==> src/rtl/mac_encap.sv <==
// Transmit MAC encapsulation: AXI-Stream frame bytes in, GMII out with preamble/SFD,
// zero padding to minimum length, CRC-32 FCS and an enforced inter-frame gap.
module mac_encap #(
   parameter int MIN_PAYLOAD_LENGTH = 46,
   parameter int MAX_PAYLOAD_LENGTH = 1500,
   parameter int IFG_LENGTH         = 12
) (
   input  logic       clk,
   input  logic       reset,
   input  logic [7:0] tdata,
   input  logic       tvalid,
   output logic       tready,
   input  logic       tuser,
   input  logic       tlast,
   input  logic [1:0] speed_mode,
   output logic [7:0] gmii_txd,
   output logic       gmii_txen,
   output logic       gmii_txer
);

   localparam int MIN_FRAME_LENGTH = MIN_PAYLOAD_LENGTH + 14;
   localparam int MAX_FRAME_LENGTH = MAX_PAYLOAD_LENGTH + 14;
   localparam int CNT_W            = $clog2(MAX_FRAME_LENGTH + 1);
   localparam int SLOT_W           = $clog2(IFG_LENGTH + 8);

   localparam logic [CNT_W-1:0]  MIN_CNT  = CNT_W'(MIN_FRAME_LENGTH);
   localparam logic [CNT_W-1:0]  MAX_CNT  = CNT_W'(MAX_FRAME_LENGTH);
   localparam logic [SLOT_W-1:0] IFG_LAST = SLOT_W'(IFG_LENGTH - 1);

   typedef enum logic [2:0] {
      IDLE,
      PREAMBLE,
      DATA,
      PAD,
      FCS,
      DRAIN,
      IFG
   } state_t;

   state_t            state_q, state_d;
   logic [6:0]        pace_q, pace_d, pace_max;
   logic [CNT_W-1:0]  cnt_q, cnt_d, cnt_inc;
   logic [SLOT_W-1:0] slot_q, slot_d;
   logic [31:0]       crc_q, crc_d;
   logic [7:0]        txd_q, txd_d;
   logic              txen_q, txen_d;
   logic              txer_q, txer_d;
   logic              strobe;

   // Reflected IEEE 802.3 CRC-32, one byte, LSB first.
   function automatic logic [31:0] crc_byte(input logic [31:0] c, input logic [7:0] d);
      logic [31:0] r;
      r = c;
      for (int i = 0; i < 8; i++) begin
         r = (r >> 1) ^ (((r[0] ^ d[i]) == 1'b1) ? 32'hEDB88320 : 32'h0);
      end
      return r;
   endfunction

   // Slot pacing: the counter stays parked at 0 while idle so a new frame starts at once.
   always_comb begin
      case (speed_mode)
         2'b01:   pace_max = 7'd9;
         2'b00:   pace_max = 7'd99;
         default: pace_max = 7'd0;
      endcase
      strobe = (pace_q == 7'd0);
      if (state_q == IDLE && !tvalid) begin
         pace_d = 7'd0;
      end else if (pace_q >= pace_max) begin
         pace_d = 7'd0;
      end else begin
         pace_d = pace_q + 7'd1;
      end
   end

   assign tready    = (state_q == DATA && strobe) || (state_q == DRAIN);
   assign gmii_txd  = txd_q;
   assign gmii_txen = txen_q;
   assign gmii_txer = txer_q;
   assign cnt_inc   = cnt_q + CNT_W'(1);

   always_comb begin
      state_d = state_q;
      cnt_d   = cnt_q;
      slot_d  = slot_q;
      crc_d   = crc_q;
      txd_d   = txd_q;
      txen_d  = txen_q;
      txer_d  = txer_q;

      case (state_q)
         IDLE: begin
            if (strobe) begin
               txd_d  = 8'h00;
               txen_d = 1'b0;
               txer_d = 1'b0;
               if (tvalid) begin
                  state_d = PREAMBLE;
                  txd_d   = 8'h55;
                  txen_d  = 1'b1;
                  slot_d  = SLOT_W'(1);
               end
            end
         end

         PREAMBLE: begin
            if (strobe) begin
               txen_d = 1'b1;
               txer_d = 1'b0;
               if (slot_q == SLOT_W'(7)) begin
                  txd_d   = 8'hD5;
                  state_d = DATA;
                  crc_d   = 32'hFFFFFFFF;
                  cnt_d   = '0;
                  slot_d  = '0;
               end else begin
                  txd_d  = 8'h55;
                  slot_d = slot_q + SLOT_W'(1);
               end
            end
         end

         DATA: begin
            if (strobe) begin
               txen_d = 1'b1;
               if (tvalid) begin
                  txd_d  = tdata;
                  txer_d = tuser;
                  crc_d  = crc_byte(crc_q, tdata);
                  cnt_d  = cnt_inc;
                  if (tlast) begin
                     state_d = (cnt_inc < MIN_CNT) ? PAD : FCS;
                     slot_d  = '0;
                  end else if (cnt_q == MAX_CNT) begin
                     txer_d  = 1'b1;
                     state_d = DRAIN;
                  end
               end else begin
                  // Source starved mid-frame: poison the slot and abandon the frame.
                  txd_d   = 8'h00;
                  txer_d  = 1'b1;
                  state_d = DRAIN;
               end
            end
         end

         PAD: begin
            if (strobe) begin
               txd_d  = 8'h00;
               txen_d = 1'b1;
               txer_d = 1'b0;
               crc_d  = crc_byte(crc_q, 8'h00);
               cnt_d  = cnt_inc;
               if (cnt_inc == MIN_CNT) begin
                  state_d = FCS;
                  slot_d  = '0;
               end
            end
         end

         FCS: begin
            if (strobe) begin
               txd_d  = ~crc_q[7:0];
               txen_d = 1'b1;
               txer_d = 1'b0;
               crc_d  = crc_q >> 8;
               if (slot_q == SLOT_W'(3)) begin
                  state_d = IFG;
                  slot_d  = '0;
               end else begin
                  slot_d = slot_q + SLOT_W'(1);
               end
            end
         end

         DRAIN: begin
            if (strobe) begin
               txd_d  = 8'h00;
               txen_d = 1'b0;
               txer_d = 1'b0;
            end
            if (tvalid && tlast) begin
               state_d = IFG;
               slot_d  = '0;
            end
         end

         IFG: begin
            if (strobe) begin
               txd_d  = 8'h00;
               txen_d = 1'b0;
               txer_d = 1'b0;
               if (slot_q == IFG_LAST) begin
                  state_d = IDLE;
                  slot_d  = '0;
               end else begin
                  slot_d = slot_q + SLOT_W'(1);
               end
            end
         end

         default: begin
            state_d = IDLE;
         end
      endcase
   end

   always_ff @(posedge clk) begin
      if (reset) begin
         state_q <= IDLE;
         pace_q  <= 7'd0;
         cnt_q   <= '0;
         slot_q  <= '0;
         crc_q   <= 32'hFFFFFFFF;
         txd_q   <= 8'h00;
         txen_q  <= 1'b0;
         txer_q  <= 1'b0;
      end else begin
         state_q <= state_d;
         pace_q  <= pace_d;
         cnt_q   <= cnt_d;
         slot_q  <= slot_d;
         crc_q   <= crc_d;
         txd_q   <= txd_d;
         txen_q  <= txen_d;
         txer_q  <= txer_d;
      end
   end

endmodule

==> config.mk <==
export PLATFORM = ihp-sg13g2
export DESIGN_NAME = mac_encap
export DESIGN_NICKNAME = d
export VERILOG_FILES = /design/src/rtl/mac_encap.sv
export SDC_FILE = /design/constraint.sdc
export NUM_CORES = 1
export LEC_CHECK = 0
export ABC_AREA = 1
export BUFFER_PORTS_ARGS = -buffer_cell sg13g2_buf_2
export CORE_ASPECT_RATIO = 0.75
export CORE_MARGIN = 20
export CORE_UTILIZATION = 37
export CTS_BUF_LIST = sg13g2_buf_8
export DETAILED_ROUTE_END_ITERATION = 12
export GPL_TIMING_DRIVEN = 0
export HOLD_SLACK_MARGIN = 0.15
export REMOVE_ABC_BUFFERS = 1
export SETUP_SLACK_MARGIN = 0.4
export SLEW_MARGIN = 20
export SYNTH_ARGS = -nofsm -noshare
export SYNTH_HDL_FRONTEND = slang
export SYNTH_SLANG_ARGS = --single-unit
==> constraint.sdc <==
create_clock -name clk -period 3 [get_ports clk]
set_clock_uncertainty 0.05 [all_clocks]
set_input_delay 0.45 -clock clk [delete_from_list [all_inputs] [get_ports clk]]
set_output_delay 0.45 -clock clk [all_outputs]
set_load 0.01 [all_outputs]
==> results of run 1 <==
layer usage:
| metal | track usage | share of wire |
|---|---|---|
| Metal2 | 0.1633 | 0.45 |
| Metal3 | 0.1284 | 0.50 |
| Metal4 | 0.001169 | 0.049 |
| Metal5 | 0 | 0.0013 |
synthesized netlist by cell type, types with 2 or more instances:
| cell | number | share of area |
|---|---|---|
| nor3_1 | 17 | 0.016 |
| buf_1 | 26 | 0.019 |
| nand2b_1 | 16 | 0.015 |
| nor2b_1 | 14 | 0.013 |
| nand3_1 | 26 | 0.024 |
| nor2_2 | 2 | 0.0022 |
| and3_1 | 7 | 0.0092 |
| buf_8 | 8 | 0.019 |
| a21oi_1 | 103 | 0.096 |
| inv_1 | 82 | 0.046 |
| nand4_1 | 7 | 0.0078 |
| xor2_1 | 26 | 0.039 |
| nor2_1 | 72 | 0.054 |
| nand2_2 | 3 | 0.0034 |
| xnor2_1 | 70 | 0.10 |
| a22oi_1 | 9 | 0.010 |
| nand2_1 | 82 | 0.061 |
| o21ai_1 | 76 | 0.071 |
| a21o_1 | 3 | 0.0039 |
| buf_2 | 4 | 0.0037 |
| nand3b_1 | 4 | 0.0052 |
| a221oi_1 | 14 | 0.021 |
| dfrbpq_1 | 68 | 0.34 |
report_power, final:
group / internal, W / total (W) / switching, W
logic: 0.00116 / 0.00300 / 0.00185
registers: 0.00160 / 0.00184 / 0.000233
clock network: 0.000424 / 0.000716 / 0.000291
total: 0.00318 / 0.00556 / 0.00237
stage by stage:
step | TNS, ps | setup slack (ps) | hold slack, ps
floorplan | -2762 | -163.9 | 196.3
global placement | -58660 | -2244 | 212.4
detailed placement | -208.3 | -72.40 | 216.0
CTS | 0 | 409.6 | 225.5
global route | 0 | 400.1 | 240.7
finish | 0 | 535.2 | 220.8
logic make-up after synthesis:
family,count (synthesis),synth area share
flops,68,0.3431
mux,1,0.001869
compound gates,205,0.2022
simple gates,252,0.2138
xor+xnor,96,0.1435
other cells,1,0.0007476
buf+inv,122,0.09475
timing repair:
| action | CTS | global route |
|---|---|---|
| setup endpoints to repair | 18 | 18 |
| gates cloned | 0 | 0 |
| pin swaps | 1 | 1 |
| setup buffers | 1 | 1 |
| resized for setup | 7 | 6 |
final cells by class:
class,instances,area [sq um],area share
flip-flops and latches,68,3333,0.3091
clock buffers,17,401.0,0.03718
multi-input cells,554,5461,0.5064
tie cells,68,493.5,0.04576
clock inverters,12,65.32,0.006057
inverters,82,446.3,0.04139
repair buffers,71,584.2,0.05417
registers in the layout (all words and copies together) (netlist names):
register and count:
gmii_txen 1, pace_q 7, state_q 3, cnt_q 11, slot_q 5, gmii_txd 8, crc_q 32, gmii_txer 1
worst register-to-register path, stage by stage (launching register included):
cell and delay, ps:
dfrbpq_2 230, inv_1 60, nor2_1 60, inv_1 50
nor2_2 110, buf_4 160, nor2_2 70, buf_2 140
inv_1 90, buf_2 170, o21ai_1 170, buf_2 140
buf_2 130, inv_1 40, buf_1 160, buf_4 170
buf_2 150, a21oi_1 110, o21ai_1 60
worst paths after layout:
path / start / end / slack, ps / cells past startpoint
min reg2reg: pace_q[0] / pace_q[0] / 220 / 1
max: state_q[2] / crc_q[12] / 540 / 18
max reg2reg: state_q[2] / crc_q[12] / 540 / 18
min: pace_q[0] / pace_q[0] / 220 / 1
==> results by group, run 1 <==
Run status
  – Status: finished with violations
  – Failing checks: fanout limit

Clock tree
  – Inserted Clock Buffers: 17
  – Skew-Pair Late Insertion Delay: ~230 ps
  – Sinks on Clock Net: 68
  – CTS tree: done
  – Clock-pin slew on the worst setup and hold paths: 30 ps
  – CTS H-tree depth: 4
  – Clock Tree Buf Depth: 2
  – Cts hold-fix bufs: 0
  – CTS Root Cell: buf_8

Cells and area
  – Commonest non-fill, non-tap cell in the layout: a21oi_1
  – Final Cell Area: roughly 11000 sq um
  – Diode count: 0
  – Final core area utilization: 0.4245
  – Final net count: about 880
  – Commonest cells after routing, fill and taps aside: a21oi_1, inv_1, nand2_1
  – FILL cells: approximately 1700
  – P&R area growth vs syn: 11.08%
  – Layout cell share with drive strength beyond 1: 0.06766
  – Final cell count without fillers: 872

Floorplan
  – Rows: 36
  – Height of the die: between 150 and 200 um
  – Starting Density: 0.3821
  – Die width: roughly 230 um
  – Tap cells: 0
  – # IOs: 26
  – Core area: ~25000 sq um
  – Die ar.: between 40000 and 50000 sq um

Yosys
  – Register area share after synthesis: 0.3431
  – Area of the mapped netlist: ~9700 sq um
  – Netlist cell types: 29
  – Post-synth top flop: dfrbpq_1
  – Synth Area per Inst: approximately 13 sq um
  – Mapped Cells: roughly 750
  – Synth Warn #: 1
  – FF+latch count, synth: approximately 70

Global route
  – Gr ovfl total: 0
  – Pin count of the biggest net entering global routing: 17
  – GRT Overall Usage: 0.07241
  – First-pass GRT wire length: approximately 34 mm
  – Initial antenna violation count: 0
  – Vias in the first global route: roughly 5300

STA
  – Hold violation total from the final report: 0
  – Fin crit share: 0.8216
  – Slew headroom: 0.7903
  – Max Slew Vio Count: 0
  – Worst Max-Slew Pin Slew: 525.8 ps
  – RSZ-0062 raised after global routing: false
  – Final setup fails: 0
  – Max-fanout violation count: 1
  – Maximum clock frequency: about 400 MHz
  – Crit path time final: 2465 ps

Placement
  – Gpl congestion: just under 0.5
  – Inst Count DP: 841
  – Placed cell areas: approximately 10000 sq um
  – Port Buffers: 25
  – DP Wirelength: between 15 and 20 mm

Min path
  – Worst hold path type: reg2reg

Detailed routing
  – WL Metal2: slightly below 10 mm
  – Vias: about 5200
  – DR WL/cell: between 20 and 25 um
  – Routed length on Metal4: around 1.1 mm
  – DRC: 0
  – WL Metal3: around 11 mm
  – DR vias/cell: 6.014
  – TritonRoute pass-1 iters: 5
  – Antenna Violating Nets Remaining: 0
  – Detailed Route Iter0 Violations: between 200 and 300
  – Final WL: between 20 and 25 mm

Setup path
  – CP max stage cell: dfrbpq_2
  – CP Max Fanout: 8
  – CP arrival: around 2500 ps
  – Number of buffer and inverter stages on the critical path: 12
  – CP most frequent cell: buf_2
  – Critical path class: reg2reg
  – CP delay by family, top: buffers and inverters
  – Required time of the critical path: between 3000 and 4000 ps
  – Slowest stage delay, CP: roughly 230 ps
  – Setup crit end kind: register
  – CP startpoint kind: register
  – Critical path cell sequence: inv_1, nor2_1, inv_1, nor2_2, buf_4, nor2_2, buf_2, inv_1, buf_2, o21ai_1, buf_2, buf_2, inv_1, buf_1, buf_4, buf_2, a21oi_1, o21ai_1

Power and ir drop
  – Max IR drop VDD: about 7900 uV
  – LEAKAGE: between 900 and 1000 nW
  – Pwr/cell area: approximately 500 nW/um^2
  – Overall power: 0.005557 W

Flow run
  – Max-cap viol count: 0
Power figures use the tool's default switching activity.
==> run 2: changes to the inputs <==
Clock period 3 ns to 2.3 ns, I/O delays scaled along.
==> run 2 against run 1 <==
  * The run still ends with fanout limit unresolved
  * Sequential power increased by 30%
  * Power grew 39%
  * Non-clock buffer count grew 55
  * Largest power group unchanged
  * Final cell count grew 6.3%
  * Largest cell class unchanged
  * Clock power increased by 30%
  * Critical path depth increased by 4
==> results by group, run 2 (synthesis results as in run 1) <==
Cells and area
  – Final net count: 932 (was 877)
  – Final core area utilization: 0.4495 (was 0.4245)
  – FILL cells: 1623 (was 1650)
  – Biggest register: crc_q (unchanged)
  – Layout cell share with drive strength beyond 1: 0.1046 (was 0.06766)
  – Commonest non-fill, non-tap cell in the layout: a21oi_1 (unchanged)
  – Commonest cells after routing, fill and taps aside: a21oi_1, inv_1, nand2_1 (unchanged)
  – P&R area growth vs syn: 17.64% (was 11.08%)
  – Final cell count without fillers: 927 (was 872)
  – Diode count: 0 (unchanged)
  – Max reg flops: 32 (unchanged)

Setup path
  – CP Max Fanout: 8 (unchanged)
  – CP startpoint kind: register (unchanged)
  – RR Startpoint: state_q[2] (unchanged)
  – Slowest stage delay, CP: 200 ps (was 230 ps)
  – Required time of the critical path: 2360 ps (was 3040 ps)
  – CP arrival: 1900 ps (was 2510 ps)
  – CP max stage cell: dfrbpq_2 (unchanged)
  – Critical path cell sequence: inv_2, nor2_1, inv_1, nor2_2, buf_8, nor2_2, buf_8, inv_4, buf_8, o21ai_1, buf_1, buf_1, buf_1, buf_1, buf_1, buf_1, buf_2, buf_8, buf_16, nand2b_1, o21ai_1, nand2_1 (was inv_1, nor2_1, inv_1, nor2_2, buf_4, nor2_2, buf_2, inv_1, buf_2, o21ai_1, buf_2, buf_2, inv_1, buf_1, buf_4, buf_2, a21oi_1, o21ai_1)
  – CP most frequent cell: buf_1 (was buf_2)
  – Critical path class: reg2reg (unchanged)
  – Crit path from: state_q[2] (unchanged)
  – Setup crit end kind: register (unchanged)

Detailed routing
  – Vias: 5452 (was 5244)
  – TritonRoute pass-1 iters: 4 (was 5)
  – Antenna Violating Nets Remaining: 0 (unchanged)
  – DRC: 0 (unchanged)
  – DR vias/cell: 5.881 (was 6.014)
  – Detailed Route Iter0 Violations: 341 (was 262)
  – Final WL: 22.51 mm (was 21.61 mm)
  – DR WL/cell: 24.28 um (was 24.78 um)

Floorplan
  – Die ar.: 40930 sq um (unchanged)
  – Rows: 36 (unchanged)
  – Die width: 227.0 um (unchanged)
  – Starting Density: 0.3821 (unchanged)
  – Core area: 25410 sq um (unchanged)
  – Height of the die: 180.3 um (unchanged)
  – # IOs: 26 (unchanged)
  – Tap cells: 0 (unchanged)

Clock tree
  – Skew-Pair Late Insertion Delay: 230 ps (about the same)
  – Clock Tree Buf Depth: 2 (unchanged)
  – Sinks on Clock Net: 68 (unchanged)
  – Inserted Clock Buffers: 17 (unchanged)
  – CTS Root Cell: buf_8 (unchanged)
  – CTS H-tree depth: 4 (unchanged)
  – Clock-pin slew on the worst setup and hold paths: 30 ps (about the same)
  – CTS tree: done (unchanged)

Run status
  – Failing checks: fanout limit (unchanged)
  – Status: finished with violations (unchanged)

Placement
  – Port Buffers: 25 (unchanged)
  – Inst Count DP: 841 (unchanged)
  – DP Wirelength: 16.77 mm (unchanged)
  – Gpl congestion: 0.4911 (unchanged)

Global route
  – Gr ovfl total: 0 (unchanged)
  – Vias in the first global route: 5349 (was 5266)
  – Initial antenna violation count: 0 (unchanged)
  – First-pass GRT wire length: 35.11 mm (was 34.48 mm)
  – GRT Overall Usage: 0.07377 (was 0.07241)
  – Pin count of the biggest net entering global routing: 17 (unchanged)

STA
  – Crit path time final: 1841 ps (was 2465 ps)
  – Fin crit share: 0.8005 (was 0.8216)
  – Hold violation total from the final report: 0 (unchanged)
  – Max Slew Vio Count: 0 (unchanged)
  – Max-fanout violation count: 1 (unchanged)
  – RSZ-0062 raised after global routing: true (was false)
  – Maximum clock frequency: 543.1 MHz (was 405.7 MHz)
  – Final setup fails: 0 (unchanged)
  – Slew headroom: 0.8277 (was 0.7903)
  – Worst Max-Slew Pin Slew: 432.0 ps (was 525.8 ps)
  – Hold Slack: 222.4 ps (was 220.8 ps)

Power and ir drop
  – LEAKAGE: 915.4 nW (was 945.6 nW)
  – Max IR drop VDD: 12370 uV (was 7876 uV)
  – Pwr/cell area: 678.5 nW/um^2 (was 515.2 nW/um^2)

Min path
  – Min-delay src: pace_q[0] (unchanged)
  – Worst hold path type: reg2reg (unchanged)

Flow run
  – Max-cap viol count: 0 (unchanged)
-- run 2: changes by cell type in the layout (fill, tap and decap cells not counted), moves of 3 or more --
cell / delta
buf_1: +32
inv_1: -4
buf_2: +14
nor2_1: -5
inv_2: +3
buf_8: +7
nor2_2: +5
-- run 2: worst paths after layout --
| path | cells past startpoint | end | slack, ps |
|---|---|---|---|
| min reg2reg | 1 | pace_q[0] | 220 |
| min | 1 | pace_q[0] | 220 |
| max reg2reg | 22 | crc_q[11] | 460 |
| max | 22 | crc_q[11] | 460 |
-- run 2: power by group --
part	total, W	switching (W)	internal, W
clock network	0.000932	0.000378	0.000553
registers	0.00239	0.000298	0.00209
logic	0.00443	0.00257	0.00185
-- run 2: area by class of cell --
| class | instances | area (sq um) | area share |
|---|---|---|---|
| clock buffers | 17 | 401.0 | 0.03511 |
| clock inverters | 12 | 65.32 | 0.005719 |
| inverters | 82 | 457.2 | 0.04003 |
| multi-input cells | 554 | 5501 | 0.4817 |
| flip-flops and latches | 68 | 3335 | 0.2920 |
| tie cells | 68 | 493.5 | 0.04321 |
| repair buffers | 126 | 1168 | 0.1023 |
-- run 2: layer usage --
layer,up-vias,global-route usage,wire length (um)
Metal1,2800,-,-
Metal2,2450,0.1656,10280
Metal3,189,0.1305,10930
Metal4,13,0.002444,1167
Metal5,-,0,127
-- run 2: timing repair --
action	4_1_cts	5_1_grt
endpoints found under the setup margin	39	51
hold buffers	0	0
pin swaps	8	14
resized for setup	34	24
setup buffers	24	33
-- run 2: worst max-delay path: cells and delay by family (launching register included) --
kind / cells / cell delay (ps)
flops: 1 / 200
compound gates: 2 / 180
simple gates: 5 / 280
buf+inv: 15 / 1030
-- run 2: metrics by stage --
stage	area, sq um	total power, W	TNS (ps)	worst slack, ps
global placement	9948	0.006019	-83280	-2944
detailed placement	10270	0.006192	-12690	-772.4
CTS	11050	0.007395	0	411.8
finish	11420	0.007750	0	458.8
global route	11420	0.008243	0	376.2
floorplan	9722	0.005172	-20170	-863.9
==> run 3: changes to the inputs <==
Clock period 2.3 ns to 1.5 ns, I/O delays scaled along.
==> run 3 against run 2 <==
  * The run ends with fanout limit, setup timing unresolved
  * Cell area up 20%
  * Via count up 12%
  * Worst hold slack worse by 27 ps
  * Count of clock-buffer cells in the layout unchanged
  * Largest cell class unchanged
==> results by group, run 3 (synthesis results as in run 1) <==
Detailed routing
  – WL Metal3: 11.65 mm (was 10.93 mm)
  – Final WL: 26.34 mm (was 22.51 mm)
  – WL Metal2: 12.47 mm (was 10.28 mm)
  – Routed length on Metal4: 2.066 mm (was 1.167 mm)
  – Vias: 6132 (was 5452)
  – DRC: 0 (unchanged)
  – Detailed Route Iter0 Violations: 425 (was 341)
  – DR WL/cell: 25.55 um (was 24.28 um)
  – DR vias/cell: 5.948 (was 5.881)
  – Antenna Violating Nets Remaining: 0 (unchanged)
  – TritonRoute pass-1 iters: 5 (was 4)

Floorplan
  – Die width: 227.0 um (unchanged)
  – Height of the die: 180.3 um (unchanged)
  – Rows: 36 (unchanged)
  – Die ar.: 40930 sq um (unchanged)
  – Core area: 25410 sq um (unchanged)
  – # IOs: 26 (unchanged)
  – Tap cells: 0 (unchanged)
  – Starting Density: 0.3821 (unchanged)

STA
  – Worst Max-Slew Pin Slew: 326.1 ps (was 432.0 ps)
  – Fin crit share: 1.229 (was 0.8005)
  – Hold violation total from the final report: 0 (unchanged)
  – Maximum clock frequency: 542.6 MHz (was 543.1 MHz)
  – Max Slew Vio Count: 0 (unchanged)
  – Final setup fails: 49 (was 0)
  – Crit path time final: 1843 ps (was 1841 ps)
  – Max-fanout violation count: 1 (unchanged)
  – Slew headroom: 0.8700 (was 0.8277)
  – Setup ws final: -343.1 ps (was 458.8 ps)
  – RSZ-0062 raised after global routing: true (unchanged)

Setup path
  – Reg2reg setup slack: -340 ps (was 460 ps)
  – Number of buffer and inverter stages on the critical path: 15 (unchanged)
  – CP Max Fanout: 7 (was 8)
  – Worst r2r path cells: 22 (unchanged)
  – Setup crit end kind: register (unchanged)
  – Required time of the critical path: 1570 ps (was 2360 ps)
  – Crit path depth: 22 (unchanged)
  – RR Startpoint: state_q[2] (unchanged)
  – CP delay by family, top: buffers and inverters (unchanged)
  – RR Endpoint: crc_q[11] (unchanged)
  – CP arrival: 1910 ps (was 1900 ps)
  – Critical path class: reg2reg (unchanged)
  – Critical path cell sequence: inv_2, nor2_2, inv_2, nor2_2, buf_8, nor2_2, buf_8, inv_8, buf_8, o21ai_1, buf_1, buf_1, buf_1, buf_1, buf_1, buf_1, buf_2, buf_8, buf_16, nand2b_1, o21ai_1, nand2_1 (was inv_2, nor2_1, inv_1, nor2_2, buf_8, nor2_2, buf_8, inv_4, buf_8, o21ai_1, buf_1, buf_1, buf_1, buf_1, buf_1, buf_1, buf_2, buf_8, buf_16, nand2b_1, o21ai_1, nand2_1)
  – Slowest stage delay, CP: 190 ps (was 200 ps)
  – CP startpoint kind: register (unchanged)
  – Crit path from: state_q[2] (unchanged)
  – CP most frequent cell: buf_1 (unchanged)
  – CP max stage cell: dfrbpq_2 (unchanged)
  – Critical Path Sink: crc_q[11] (unchanged)

Clock tree
  – Clock-pin slew on the worst setup and hold paths: 30 ps (about the same)
  – Clock Tree Buf Depth: 2 (unchanged)
  – Skew-Pair Late Insertion Delay: 240 ps (was 230 ps)
  – CTS tree: done (unchanged)
  – CTS H-tree depth: 4 (unchanged)
  – Sinks on Clock Net: 68 (unchanged)
  – Inserted Clock Buffers: 17 (unchanged)
  – CTS Root Cell: buf_8 (unchanged)

Cells and area
  – P&R area growth vs syn: 40.61% (was 17.64%)
  – Commonest non-fill, non-tap cell in the layout: buf_1 (was a21oi_1)
  – Biggest register: crc_q (unchanged)
  – Commonest cells after routing, fill and taps aside: buf_1, o21ai_1, inv_1 (was a21oi_1, inv_1, nand2_1)
  – Diode count: 0 (unchanged)
  – Max reg flops: 32 (unchanged)
  – Multi-input gate area: 5871 sq um (was 5501 sq um)
  – Layout cell share with drive strength beyond 1: 0.2609 (was 0.1046)
  – Final Cell Area: 13650 sq um (was 11420 sq um)
  – Final cell count without fillers: 1031 (was 927)
  – FILL cells: 1407 (was 1623)
  – Storage cell area: 3358 sq um (was 3335 sq um)
  – Final net count: 1036 (was 932)
  – Final core area utilization: 0.5373 (was 0.4495)

Placement
  – Inst Count DP: 841 (unchanged)
  – DP Wirelength: 16.77 mm (unchanged)
  – Port Buffers: 25 (unchanged)
  – Placed cell areas: 10270 sq um (unchanged)
  – Gpl congestion: 0.4911 (unchanged)

Power and ir drop
  – Pwr/cell area: 1056 nW/um^2 (was 678.5 nW/um^2)
  – LEAKAGE: 840.7 nW (was 915.4 nW)
  – Max IR drop VDD: 20010 uV (was 12370 uV)

Global route
  – Gr ovfl total: 0 (unchanged)
  – Vias in the first global route: 5934 (was 5349)
  – GRT Overall Usage: 0.08196 (was 0.07377)
  – First-pass GRT wire length: 39.21 mm (was 35.11 mm)
  – Initial antenna violation count: 0 (unchanged)
  – Pin count of the biggest net entering global routing: 17 (unchanged)

Min path
  – Worst hold path type: in2reg (was reg2reg)

Run status
  – Failing checks: fanout limit, setup timing (was fanout limit)
  – Status: finished with violations (unchanged)

Flow run
  – Max-cap viol count: 0 (unchanged)
## run 3: worst min-delay path: cells and delay by family
family / cells / cell delay (ps)
buf+inv: 1 / 60
compound gates: 2 / 140
## run 3: power breakdown
part,internal (W),switching (W)
clock network,0.000848,0.000587
logic,0.00449,0.00478
registers,0.00323,0.000480
## run 3: what timing repair did
| item | in CTS | in global routing |
|---|---|---|
| endpoints found under the setup margin | 69 | 69 |
| pin swaps | 59 | 39 |
| hold buffers | 1 | 0 |
| endpoints found under the hold margin | 1 | 0 |
| gates resized for setup | 216 | 73 |
| setup buffers | 123 | 37 |
## run 3: cell type report
type	count	area share
multi-input cells	554	0.4301
flip-flops and latches	68	0.2460
repair buffers	230	0.2164
inverters	82	0.03721
tie cells	68	0.03615
clock buffers	17	0.02937
clock inverters	12	0.004785
## run 3: routing by layer
layer,share of wire,vias up,global-route usage
Metal5,0.0060,-,0.0008461
Metal2,0.47,2750,0.1942
Metal4,0.078,13,0.002232
Metal3,0.44,352,0.1366
Metal1,-,3017,-
## run 3: stage by stage
stage / power (W) / hold slack, ps / worst slack (ps) / setup TNS [ps]
after floorplan: 0.007930 / 196.3 / -1664 / -47130
after global placement: 0.009230 / 212.4 / -3744 / -123530
after detailed placement: 0.009495 / 216.0 / -1572 / -45560
after CTS: 0.01304 / 179.3 / -194.0 / -3309
after global routing: 0.01520 / 182.2 / -417.4 / -13560
final: 0.01442 / 194.9 / -343.1 / -9480
## run 3: how the worst min path moves through the flow
stage	end	from	cells after the start
after detailed placement	pace_q[0]	pace_q[0]	1
after global placement	pace_q[0]	pace_q[0]	1
after global routing	gmii_txd[6]	tdata[6]	3
after CTS	gmii_txd[1]	tdata[1]	3
after floorplan	pace_q[0]	pace_q[0]	1
final	gmii_txd[6]	tdata[6]	3
